--- config.mk ---
export PLATFORM = asap7
export DESIGN_NAME = move_source_arbiter
export DESIGN_NICKNAME = d
export VERILOG_FILES = /design/src/rtl/move_source_arbiter.sv
export SDC_FILE = /design/constraint.sdc
export NUM_CORES = 1
export LEC_CHECK = 0
export BUFFER_PORTS_ARGS = -buffer_cell BUFx2_ASAP7_75t_R
export CAP_MARGIN = 30
export CORE_MARGIN = 1.2
export CORE_UTILIZATION = 45
export CORNER = BC
export DETAILED_ROUTE_END_ITERATION = 16
export PLACE_DENSITY = 0.69
export SLEW_MARGIN = 20
export SYNTH_ARGS = -nofsm -noshare
export SYNTH_HDL_FRONTEND = slang
export SYNTH_SLANG_ARGS = --single-unit
export TNS_END_PERCENT = 10
--- constraint.sdc ---
# times in ps, capacitances in fF
create_clock -name clk_in -period 310 [get_ports clk_in]
set_clock_uncertainty 5 [all_clocks]
set_input_delay 93 -clock clk_in [delete_from_list [all_inputs] [get_ports clk_in]]
set_output_delay 93 -clock clk_in [all_outputs]
set_load 1 [all_outputs]
--- src/rtl/move_source_arbiter.sv ---
// Picks the move source by turn, range-checks the move, issues it to the game FSM
// as a one-cycle strobe and reports whether it was accepted, rejected or timed out.
module move_source_arbiter #(
    parameter int         TIMEOUT_CYCLES = 1024,
    parameter int         BOARD_SIZE     = 9,
    parameter logic [7:0] PASS_CODE      = 8'hFF
) (
    input  logic       clk_in,
    input  logic       reset,
    input  logic       my_color,
    input  logic       turn,
    input  logic       invalid_move,
    input  logic       game_over,
    input  logic       local_valid,
    input  logic [7:0] local_move,
    input  logic       rx_valid,
    input  logic [7:0] rx_byte,
    output logic [7:0] move,
    output logic       move_avail,
    output logic       busy,
    output logic       move_accepted,
    output logic       move_rejected,
    output logic       move_timeout,
    output logic       range_err,
    output logic       wrong_src
);

    localparam int              TW         = (TIMEOUT_CYCLES > 1) ? $clog2(TIMEOUT_CYCLES) : 1;
    localparam logic [TW-1:0]   TIMER_LAST = TW'(TIMEOUT_CYCLES - 1);
    localparam logic [4:0]      BOARD_LIM  = 5'(BOARD_SIZE);

    typedef enum logic [1:0] {IDLE, ISSUE, WAIT_RESULT, LOCKED} state_t;

    state_t        state_q, state_d;
    logic [7:0]    move_q, move_d;
    logic [TW-1:0] timer_q, timer_d;
    logic          turn_at_issue_q, turn_at_issue_d;
    logic          move_avail_q, move_avail_d;
    logic          busy_q, busy_d;
    logic          accepted_q, accepted_d;
    logic          rejected_q, rejected_d;
    logic          timeout_q, timeout_d;
    logic          range_err_q, range_err_d;
    logic          wrong_src_q, wrong_src_d;

    logic          sel_local, sel_valid, other_valid;
    logic [7:0]    sel_byte;

    function automatic logic is_legal(input logic [7:0] m);
        return (m == PASS_CODE) ||
               (({1'b0, m[7:4]} < BOARD_LIM) && ({1'b0, m[3:0]} < BOARD_LIM));
    endfunction

    assign sel_local   = (turn == my_color);
    assign sel_valid   = sel_local ? local_valid : rx_valid;
    assign sel_byte    = sel_local ? local_move  : rx_byte;
    assign other_valid = sel_local ? rx_valid    : local_valid;

    always_comb begin
        state_d         = state_q;
        move_d          = move_q;
        timer_d         = timer_q;
        turn_at_issue_d = turn_at_issue_q;
        accepted_d      = 1'b0;
        rejected_d      = 1'b0;
        timeout_d       = 1'b0;
        range_err_d     = 1'b0;
        wrong_src_d     = 1'b0;

        case (state_q)
            IDLE: begin
                if (sel_valid) begin
                    if (is_legal(sel_byte)) begin
                        move_d  = sel_byte;
                        state_d = ISSUE;
                    end else begin
                        range_err_d = 1'b1;
                    end
                end
                wrong_src_d = other_valid;
            end
            ISSUE: begin
                turn_at_issue_d = turn;
                timer_d         = '0;
                state_d         = WAIT_RESULT;
            end
            WAIT_RESULT: begin
                timer_d = timer_q + TW'(1);
                if (invalid_move) begin
                    rejected_d = 1'b1;
                    state_d    = IDLE;
                end else if (turn != turn_at_issue_q) begin
                    accepted_d = 1'b1;
                    state_d    = IDLE;
                end else if (timer_q == TIMER_LAST) begin
                    timeout_d = 1'b1;
                    state_d   = IDLE;
                end
            end
            LOCKED: begin
                state_d = LOCKED;
            end
            default: begin
                state_d = IDLE;
            end
        endcase

        // End of game wins over everything, including a move latched this cycle.
        if (game_over) begin
            state_d     = LOCKED;
            move_d      = move_q;
            accepted_d  = 1'b0;
            rejected_d  = 1'b0;
            timeout_d   = 1'b0;
            range_err_d = 1'b0;
            wrong_src_d = 1'b0;
        end

        move_avail_d = (state_d == ISSUE);
        busy_d       = (state_d == ISSUE) || (state_d == WAIT_RESULT);
    end

    always_ff @(posedge clk_in) begin
        if (reset) begin
            state_q         <= IDLE;
            move_q          <= 8'h00;
            timer_q         <= '0;
            turn_at_issue_q <= 1'b0;
            move_avail_q    <= 1'b0;
            busy_q          <= 1'b0;
            accepted_q      <= 1'b0;
            rejected_q      <= 1'b0;
            timeout_q       <= 1'b0;
            range_err_q     <= 1'b0;
            wrong_src_q     <= 1'b0;
        end else begin
            state_q         <= state_d;
            move_q          <= move_d;
            timer_q         <= timer_d;
            turn_at_issue_q <= turn_at_issue_d;
            move_avail_q    <= move_avail_d;
            busy_q          <= busy_d;
            accepted_q      <= accepted_d;
            rejected_q      <= rejected_d;
            timeout_q       <= timeout_d;
            range_err_q     <= range_err_d;
            wrong_src_q     <= wrong_src_d;
        end
    end

    assign move          = move_q;
    assign move_avail    = move_avail_q;
    assign busy          = busy_q;
    assign move_accepted = accepted_q;
    assign move_rejected = rejected_q;
    assign move_timeout  = timeout_q;
    assign range_err     = range_err_q;
    assign wrong_src     = wrong_src_q;

endmodule

[Word-level counts from Yosys, hierarchy flattened]
Index checks and enable logic that the tools add are counted.
Operators by class
  add/sub/neg operators: 1
  multiply operators: 0
  divide/modulo/power cells: 0
  $lt $le $gt $ge: 2
  eq/ne operators: 9
  shifts and indexed selects: 0
  multiplexer cells: 15
  bitwise logic cells: 4
  reduce and logical (&&, ||, !) cells: 11
Operators by type and width (count)
  one-hot mux 10 bit (2 select lines): 1
  two-way mux 2 bit: 6
  adder 10 x 1 -> 10 bit (second input constant): 1
  equality test 10 bit (second input constant): 1
  equality test 8 bit (second input constant): 1
  < comparator 4 bit (second input constant): 2
  two-way mux 8 bit: 1
  one-hot mux 2 bit (4 select lines): 1
  OR reduction 4 bit: 2
  equality test 2 bit (second input constant): 3
  two-way mux 1 bit: 6
  OR reduction 3 bit: 2
  OR reduction 5 bit: 1
  equality test 2 x 1 -> 1 bit (second input constant): 2
  inverter 1 bit: 4
  AND reduction 4 bit: 1
  logical NOT 2 bit: 1
  logical OR 1 bit: 2
  nonzero test 2 bit: 1
  equality test 1 bit: 1
  logical AND 1 bit: 1
  != test 1 bit: 1
Storage, ports and cells
  register bits after elaboration: 28
  latch bits: 0
  bits in writable memories: 0
  memory bits (read-only): 0
  bits of input ports: 24
  output and inout port bits: 15
  word-level logic and storage cells: 53
  memories: 0

[Depth between registers and ports, before layout]
Gate-level depths: netlist of the first run.
  depth in word-level cells: 11
  mapped depth: 8
  gate-level depth less buffers: 6

[Worst setup path before layout of the first run]
No wires, ideal clock.
  path type: input -> register
  start: input my_color
  end: register move_q[0], in the netlist move[0]
  setup time: 10.1 ps
  arrival time: 229.7 ps
  required time: 294.9 ps
  slack: 65.2 ps
  stages: 8
  path buffers: 2
  path through: XOR2x1 -> BUFx6f -> AND2x4 -> AOI21x1 -> AO22x2 -> BUFx6f -> AO21x1 -> OA211x2
Between the ends
  word-level cells in the longest chain between the ends: 6
  elaborated cells between the ends (all ways): 9
  classes of those cells: order compare (2); eq/ne (2); mux (2); reduce/logical (3)
RTL lines
  start, declared: line 10  | input logic my_color,
  equality test 1 bit *: line 54  | assign sel_local = (turn == my_color);
  two-way mux 8 bit: line 56  | assign sel_byte = sel_local ? local_move : rx_byte;
  < comparator 4 bit: line 51  | (({1'b0, m[7:4]} < BOARD_LIM) && ({1'b0, m[3:0]} < BOARD_LIM));
  logical AND 1 bit: line 51
  logical OR 1 bit: line 50  | return (m == PASS_CODE) ||
  AND reduction 4 bit (no source line)
  end signal, assigned: line 138  | move_q <= move_d;
  end, declared: line 35  | logic [7:0] move_q, move_d;
Every way passes the cells marked *; elsewhere a longest branch is shown, timed or not.
A chain may end at the register's enable or synchronous reset.

[Worst setup path after layout of the first run]
  start: input turn
  end: register move_q[3], in the netlist move[3]
Between the ends
  word-level cells in the longest chain between the ends: 6
  elaborated cells between the ends (all ways): 9
  classes of those cells: order compare (2); eq/ne (2); mux (2); reduce/logical (3)
RTL lines
  start, declared: line 11  | input logic turn,
  equality test 1 bit *: line 54
  two-way mux 8 bit: line 56
  < comparator 4 bit: line 51
  logical AND 1 bit: line 51
  logical OR 1 bit: line 50
  AND reduction 4 bit (no source line)
Marks and branches as above.

==> results_dict.tcl, run 1 <==
set metrics [dict create \
    cp_data_required_time_ps 343 \
    largest_reg_flops 10 \
    synth_area_um2 23.0 \
    syn_nets 215 \
    yosys_warnings 1 \
    rsz0062_at_grt "no" \
    drc 0 \
    drive_gt1_frac 0.370 \
    hold_class "register to register" \
    netlist.area_leader.share 0.355 \
    dieHeight_um 9.55 \
    cts_tree "built" \
    synth_area_per_cell_um2 0.120 \
    floorplan.initialDensity 0.482 \
    m3WireLength_um 173 \
    ant_nets 0 \
    fin_crit_sh 0.748 \
    worst_pin_slew_ps 71.6 \
    hold_viol 0 \
    grt_pass1_vias 1616 \
    root_buffer "BUFx2" \
    place_ws_ps 29.5 \
    crit_type "input port to register" \
    grt_max_degree 16 \
    regMostFlops "timer_q" \
    dp_hpwl_um 331 \
    seq_area_um2 8.16 \
    cts_made_buffers 3 \
    core_um2 47.7 \
    num_vias 1727 \
    routedWlPerCell_um 1.48 \
    relSlewSlack 0.776 \
    wl_m2_um 178 \
    synthFlopType "DFFHQNx1" \
    ys_ff_latch 28 \
    ys_async_sr_fraction 0 \
    path_clk_slew_ps 34 \
    hold_buffers 0 \
    dr_wl_m4_um 37 \
    synthTopCellsByCount "31 x INVx1, 28 x DFFHQNx1, 19 x AO21x1" \
    ioPinCount 39 \
    synth_top_area_cell "DFFHQNx1" \
    fmax_mhz 4310 \
    max_cap_viol_count 0 \
    grt_util_all_layers 0.0576 \
    diodes 0 \
    port_buffers 38 \
    reg2reg_slack_ps 113 \
    power-per-cell-area_mw_per_mm2 10200 \
    yosysSeqAreaShare 0.355 \
    worst_slack_ps 78.2 \
    p_leak_uw 0.0167 \
    routabilityCongestion 0.510 \
    maxSlewViolCount 0 \
    dieWidth_um 9.55 \
    num_rows 25 \
    nNetsFinal 252 \
    max-clock-path-buffers 2 \
    cts_htree_levels 1 \
    cts_resized 0 \
    cts.sinks 28 \
    grt_pass1_wl_um 683 \
    syn_inst 191 \
    avgViaCountPerCell 6.23 \
    setup_viol 0 \
    vdd_drop_max_mv 2.90 \
    dr.pass1.iters 2 \
    status "completed" \
    critPathMaxFanout 15 \
    synth_most_common_cell "INVx1" \
    final.setup.tns_ps 0 \
    wl_um 409 \
    area_growth_pct 17.1 \
    first_iter_violations 30 \
    fill_cells 269 \
    clkLatencyLatePin_ps 39 \
    yosysUniqueCellTypes 30 \
    cp-end-kind "register" \
    die_area_um2 91.2 \
    grt_overflow_total 0 \
    cp-start-kind "input port" \
    fin_util 0.564 \
    multi_input_area_um2 12.7 \
    post-route-min-period_ps 232 \
    synth_area_leaders "DFFHQNx1 36%, AO21x1 7.2%, INVx1 5.9%, AND3x1 5.7%, OR3x1 5.3%" \
    arrival_ps 265 \
    cts_setup_buffers 0 \
]
[critical path, stage by stage]
cell	delay [ps]
BUFx2	16
XNOR2x2	40
AND3x1	19
OA22x2	20
AO22x2	29
AO21x1	19
OA211x2	25
[path summary, 6_finish.rpt]
check | start | to | cells after the start
worst max-delay path | turn | move[3] | 7
worst min-delay path | timer_q[9] | timer_q[9] | 2
worst max register to register | state_q[0] | timer_q[9] | 6
worst min register to register | timer_q[9] | timer_q[9] | 2
[report_power, final]
part | switching [µW] | total [µW] | internal, µW
clock | 41.1 | 62.2 | 21.1
sequential | 4.61 | 147 | 142
combinational | 32.3 | 65.0 | 32.8
total | 78.0 | 274 | 196
[layer usage]
| layer | up-vias | GRT usage | share of wire |
|---|---|---|---|
| M3 | 94 | 0.0966 | 0.42 |
| M7 | - | 0 | 0 |
| M6 | 0 | 0 | 0 |
| M2 | 886 | 0.143 | 0.44 |
| M4 | 26 | 0.0205 | 0.090 |
| M5 | 0 | 0.0228 | 0.046 |
| M1 | 721 | - | - |
[kinds of logic (layout without fill, tap and decap cells)]
group	Yosys count	after routing	share of synthesized area
simple gates	70	70	0.287
compound gates	51	51	0.238
buf+inv	38	74	0.0907
flops	28	28	0.355
xor+xnor	4	4	0.0285
[layout by cell type, fill, tap and decap left out, types with 3 or more instances in the layout]
| master | count |
|---|---|
| DFFHQNx1 | 28 |
| BUFx2 | 41 |
| INVx1 | 31 |
| AO21x1 | 19 |
| AOI21x1 | 6 |
| OA211x2 | 10 |
| OA21x2 | 10 |
| NOR2x1 | 9 |
| AND3x1 | 15 |
| AND2x2 | 12 |
| OR3x1 | 14 |
| OR4x1 | 3 |
| AND4x1 | 3 |
| NAND2x1 | 6 |
[layout make-up]
| cell class | instances | share of cell area |
|---|---|---|
| Tap cell | 50 | 0.0542 |
| Clock buffer | 4 | 0.0125 |
| Sequential cell | 28 | 0.303 |
| Timing Repair Buffer | 39 | 0.106 |
| Inverter | 31 | 0.0504 |
| Multi-Input combinational cell | 125 | 0.473 |
[metrics by stage]
stage                     power [µW]  cells  hold WS, ps  area [µm²]
after CTS                        275    277         45.1        26.9
final                            274    277         44.9        26.9
after global routing             282    277         48.0        26.9
after detailed placement         217    273         43.0        26.6
after floorplan                  205    191         40.0        23.0
after global placement           217    273         42.6        26.6
No activity file was read; power rests on OpenSTA's default activity.
==> inputs of run 2 (changes only) <==
--- a/config.mk
+++ b/config.mk
@@ -5,13 +5,14 @@
 export SDC_FILE = /design/constraint.sdc
 export NUM_CORES = 1
 export LEC_CHECK = 0
+export ABC_AREA = 1
 export BUFFER_PORTS_ARGS = -buffer_cell BUFx2_ASAP7_75t_R
 export CAP_MARGIN = 30
 export CORE_MARGIN = 1.2
 export CORE_UTILIZATION = 45
 export CORNER = BC
 export DETAILED_ROUTE_END_ITERATION = 16
-export PLACE_DENSITY = 0.69
+export PLACE_DENSITY = 0.68
 export SLEW_MARGIN = 20
 export SYNTH_ARGS = -nofsm -noshare
 export SYNTH_HDL_FRONTEND = slang
==> constraint.sdc (replaced) <==
# times in ps, capacitances in fF
create_clock -name clk_in -period 240 [get_ports clk_in]
set_clock_uncertainty 5 [all_clocks]
set_input_delay 72 -clock clk_in [delete_from_list [all_inputs] [get_ports clk_in]]
set_output_delay 72 -clock clk_in [all_outputs]
set_load 1 [all_outputs]
==> results_dict.tcl, run 2 <==
set metrics [dict create \
    status "completed" \
    dr.pass1.iters 2 \
    final_common_cell "INVx1" \
    routedWlPerCell_um 1.24 \
    grt_util_all_layers 0.0557 \
    critPathMaxFanout 12 \
    synthFlopType "DFFHQNx1" \
    root_buffer "BUFx2" \
    ant_nets 0 \
    synth_area_per_cell_um2 0.113 \
    fill_cells 349 \
    routabilityCongestion 0.516 \
    dieWidth_um 10.2 \
    drc 0 \
    diodes 0 \
    grt_overflow_total 0 \
    cts_setup_buffers 0 \
    port_buffers 38 \
    netlist.area_leader.share 0.299 \
    grt_pass1_vias 1873 \
    worst_r2r_path_depth 7 \
    area_growth_pct 22.3 \
    layout_common_cells "55 x INVx1, 41 x BUFx2, 37 x NAND2x1, 28 x DFFHQNx1, 26 x OAI21x1" \
    vdd_drop_max_mv 3.15 \
    arrival_ps 245 \
    crit_chain "BUFx2 > XOR2x2 > BUFx6f > NAND2x1 > OAI21x1 > BUFx3 > OAI21x1 > NAND2x1 > AOI21x1 > BUFx6f > NAND3x1 > AOI21x1" \
    worstHoldPathCells 2 \
    final.setup.tns_ps 0 \
    wl_m2_um 185 \
    slowest_delay_ps 27 \
    syn_nets 266 \
    multi_input_area_um2 15.8 \
    wl_um 438 \
    grt_max_degree 17 \
    r2r-end "timer_q[5]" \
    yosys_warnings 1 \
    dr_wl_m4_um 38 \
    p_leak_uw 0.0203 \
    synth_top_area_cell "DFFHQNx1" \
    nNetsFinal 322 \
    syn_inst 242 \
    path_clk_slew_ps 34 \
    synth_most_common_cell "INVx1" \
    worst_slack_ps 17.4 \
    maxSlewViolCount 0 \
    post-route-min-period_ps 223 \
    max-clock-path-buffers 2 \
    cts_resized 0 \
    power-per-cell-area_mw_per_mm2 11800 \
    detailed_place.area_um2 33.1 \
    relSlewSlack 0.840 \
    setup_viol 0 \
    ys_async_sr_fraction 0 \
    whs_ps 36.9 \
    floorplan.initialDensity 0.467 \
    fmax_mhz 4490 \
    max_cap_viol_count 0 \
    worst-path-buf-inv 4 \
    core_um2 58.4 \
    cp_data_required_time_ps 263 \
    m3WireLength_um 198 \
    hold_start "invalid_move" \
    cp-end-kind "register" \
    dp_hpwl_um 375 \
    grt_pass1_wl_um 762 \
    cts.sinks 28 \
    crit_type "input port to register" \
    rsz0062_at_grt "no" \
    fin_crit_sh 0.928 \
    hold_end "move_rejected" \
    reg2reg_slack_ps 43 \
    num_vias 1936 \
    cts_made_buffers 3 \
    seq_area_um2 8.16 \
    yosysSeqAreaShare 0.299 \
    first_iter_violations 22 \
    ys_ff_latch 28 \
    regMostFlops "timer_q" \
    design_area_um2 33.4 \
    dieHeight_um 10.2 \
    largest_reg_flops 10 \
    ioPinCount 39 \
    slowest_stage "XOR2x2" \
    synthTopCellsByCount "55 x INVx1, 37 x NAND2x1, 28 x DFFHQNx1" \
    hold_class "input port to register" \
    cts_htree_levels 1 \
    avgViaCountPerCell 5.48 \
    synth_area_leaders "DFFHQNx1 30%, NAND2x1 12%, OAI21x1 11%, INVx1 8.8%, NOR2x1 6.1%" \
    crit_family "buffers and inverters" \
    yosysUniqueCellTypes 26 \
    worst_pin_slew_ps 51.2 \
    synth_area_um2 27.3 \
    cp-start-kind "input port" \
    num_rows 28 \
    drive_gt1_frac 0.290 \
    clkLatencyLatePin_ps 38 \
    hold_buffers 0 \
    hold_viol 0 \
    place_ws_ps -26.8 \
    die_area_um2 104 \
    cts_tree "built" \
    r2r_start "state_q[0]" \
]
==> run 2: cell types whose count changed after synthesis, moves of 10 or more <==
cell	previous run	this run
OR3x1	14	0
INVx1	31	55
NOR2x1	9	19
NAND2x1	6	37
OAI21x1	0	26
AO21x1	19	6
==> run 2: worst max-delay path by stage <==
stage | from | endpoint | slack [ps] | cells past startpoint
2_1_floorplan | turn | move[0] | -26 | 11
3_3_place_gp | turn | move[0] | -25 | 13
3_5_place_dp | turn | move[7] | -27 | 12
4_1_cts | turn | move[7] | 17 | 12
5_1_grt | turn | move[1] | 8 | 13
6_report | turn | move[7] | 17 | 12
==> run 2: where the power goes <==
group | internal [µW] | switching (µW) | leakage, µW
Sequential | 182 | 3.37 | 0.00459
Clock | 19.8 | 54.3 | 0.000179
Combinational | 56.7 | 77.0 | 0.0155
Total | 259 | 135 | 0.0203
==> run 2: through the flow <==
stage	utilization	cells	power, µW
final	0.572	353	394
after detailed placement	0.567	349	327
after floorplan	-	242	289
after CTS	0.572	353	396
after global routing	0.572	353	407
after global placement	0.567	349	326
==> run 2: layout make-up <==
cell class	count	share of cell area
repair buffers	59	0.152
well taps	56	0.0489
clock buffers	3	0.00655
inverters	55	0.0721
multi-input cells	151	0.474
flip-flops and latches	28	0.245
clock inverters	1	0.00218
==> run 2: worst register-to-register path, delay by kind of cell, from the launching register on <==
family | cells | stage delay, ps
AND/OR/NAND/NOR | 4 | 81
flip-flops | 1 | 54
AO/OA/AOI/OAI | 2 | 41
buffers and inverters | 1 | 17
==> run 2: routing by layer <==
metal,share of wire,global-route usage
M2,0.42,0.128
M7,0,0
M3,0.45,0.104
M4,0.087,0.0204
M6,0,0
M5,0.034,0.0200
==> run 2: cells by family (layout without fill, tap and decap cells) <==
| logic type | after synthesis | count (layout) | share of synthesized area |
|---|---|---|---|
| and+or+nand+nor | 88 | 88 | 0.312 |
| xor gates and xnor gates | 2 | 2 | 0.0118 |
| DFF | 28 | 28 | 0.299 |
| AOI/OAI and AO/OA | 61 | 61 | 0.255 |
| buffers and inverters | 63 | 118 | 0.121 |
==> inputs of run 3 (changes only) <==
--- a/config.mk
+++ b/config.mk
@@ -8,7 +8,7 @@
 export ABC_AREA = 1
 export BUFFER_PORTS_ARGS = -buffer_cell BUFx2_ASAP7_75t_R
 export CAP_MARGIN = 30
-export CORE_MARGIN = 1.2
+export CORE_MARGIN = 1
 export CORE_UTILIZATION = 45
 export CORNER = BC
 export DETAILED_ROUTE_END_ITERATION = 16
==> results_dict.tcl, run 3 (synthesis gave the netlist of run 2 again) <==
set metrics [dict create \
    total_power_uw 396 \
    diodes 0 \
    routedWlPerCell_um 1.23 \
    cts_resized 0 \
    slowest_stage "AND2x2" \
    vdd_drop_max_mv 2.97 \
    max_cap_viol_count 0 \
    fill_cells 328 \
    arrival_ps 246 \
    p_sw_uw 132 \
    hold_class "input port to register" \
    first_iter_violations 17 \
    rsz0062_at_grt "no" \
    drc 0 \
    relSlewSlack 0.836 \
    root_buffer "BUFx2" \
    whs_ps 37.3 \
    combPwrFrac 0.331 \
    power-per-cell-area_mw_per_mm2 11900 \
    port_buffers 38 \
    status "completed" \
    avgViaCountPerCell 5.48 \
    regMostFlops "timer_q" \
    final.setup.tns_ps 0 \
    critPathMaxFanout 9 \
    cp_data_required_time_ps 262 \
    fin_util 0.569 \
    cts.sinks 28 \
    num_rows 28 \
    cts_tree "built" \
    die_area_um2 95.7 \
    p_leak_uw 0.0201 \
    clkLatencyLatePin_ps 38 \
    fin_crit_sh 0.931 \
    dieWidth_um 9.79 \
    ant_nets 0 \
    cts_setup_buffers 0 \
    design_area_um2 33.2 \
    ioPinCount 39 \
    drive_gt1_frac 0.287 \
    grt_max_degree 16 \
    crit_chain "BUFx2 > BUFx3 > AND2x2 > OAI21x1 > NAND2x1 > NAND2x1 > INVx1 > NAND2x1 > NOR2x1 > OAI21x1 > BUFx6f > OAI21x1 > AOI21x1" \
    fmax_mhz 4480 \
    core_um2 58.4 \
    dr.pass1.iters 4 \
    grt_util_all_layers 0.0587 \
    routabilityCongestion 0.516 \
    max-clock-path-buffers 2 \
    hold_viol 0 \
    floorplan.initialDensity 0.467 \
    grt_pass1_vias 1836 \
    dp_hpwl_um 368 \
    slowest_delay_ps 26 \
    cts_htree_levels 1 \
    maxSlewViolCount 0 \
    grt_overflow_total 0 \
    p_sw_frac 0.332 \
    detailed_place.area_um2 32.9 \
    largest_reg_flops 10 \
    wl_um 432 \
    crit_type "input port to register" \
    layout_common_cells "55 x INVx1, 41 x BUFx2, 37 x NAND2x1, 28 x DFFHQNx1, 26 x OAI21x1" \
    grt_pass1_wl_um 756 \
    setup_viol 0 \
    nNetsFinal 321 \
    area_growth_pct 21.8 \
    dieHeight_um 9.79 \
    cts_made_buffers 3 \
    path_clk_slew_ps 33 \
    internal_power_uw 264 \
    num_vias 1929 \
    post-route-min-period_ps 223 \
    p_seq_frac 0.469 \
    clkPwrFrac 0.200 \
    cp-start-kind "input port" \
    worst_pin_slew_ps 52.6 \
    final_common_cell "INVx1" \
    hold_buffers 0 \
    cp-end-kind "register" \
]
run 3: final timing paths:
kind | start | end | slack (ps) | depth (start not counted)
worst max-delay path | turn | move[2] | 17 | 13
worst min register to register | timer_q[9] | timer_q[9] | 39 | 1
worst max register to register | state_q[0] | timer_q[5] | 42 | 7
worst min-delay path | invalid_move | move_rejected | 37 | 2
run 3: power by group through the flow:
stage	sequential [µW]	clock (µW)	combinational (µW)
final	186	79.0	131
after global routing	186	85.6	138
after floorplan	192	0	96.8
after CTS	186	80.8	132
after detailed placement	193	0	132
after global placement	193	0	131
run 3: worst max-delay path, delay by kind of cell:
| family | cells | cell delay (ps) |
|---|---|---|
| AND/OR/NAND/NOR | 5 | 74 |
| AO/OA/AOI/OAI | 4 | 43 |
| buffers and inverters | 4 | 53 |
run 3: routing by layer:
layer | wire [µm] | track usage | vias to the layer above
M5 | 17 | 0.0253 | 0
M3 | 193 | 0.106 | 77
M6 | 0 | 0 | 0
M7 | 0 | 0 | -
M1 | - | - | 869
M4 | 28 | 0.0142 | 15
M2 | 192 | 0.141 | 968
run 3: per-stage QoR:
step | setup WS, ps | cells
global placement | -22.0 | 348
global route | 11.3 | 352
detailed placement | -24.2 | 348
finish | 16.7 | 352
CTS | 17.8 | 352
floorplan | -25.6 | 242
run 3: area by class of cell:
cell class	count	area, µm²	area share
clock buffers	4	0.335	0.0101
inverters	55	2.41	0.0724
multi-input cells	151	15.8	0.476
flip-flops and latches	28	8.16	0.246
well taps	56	1.63	0.0492
repair buffers	58	4.87	0.147
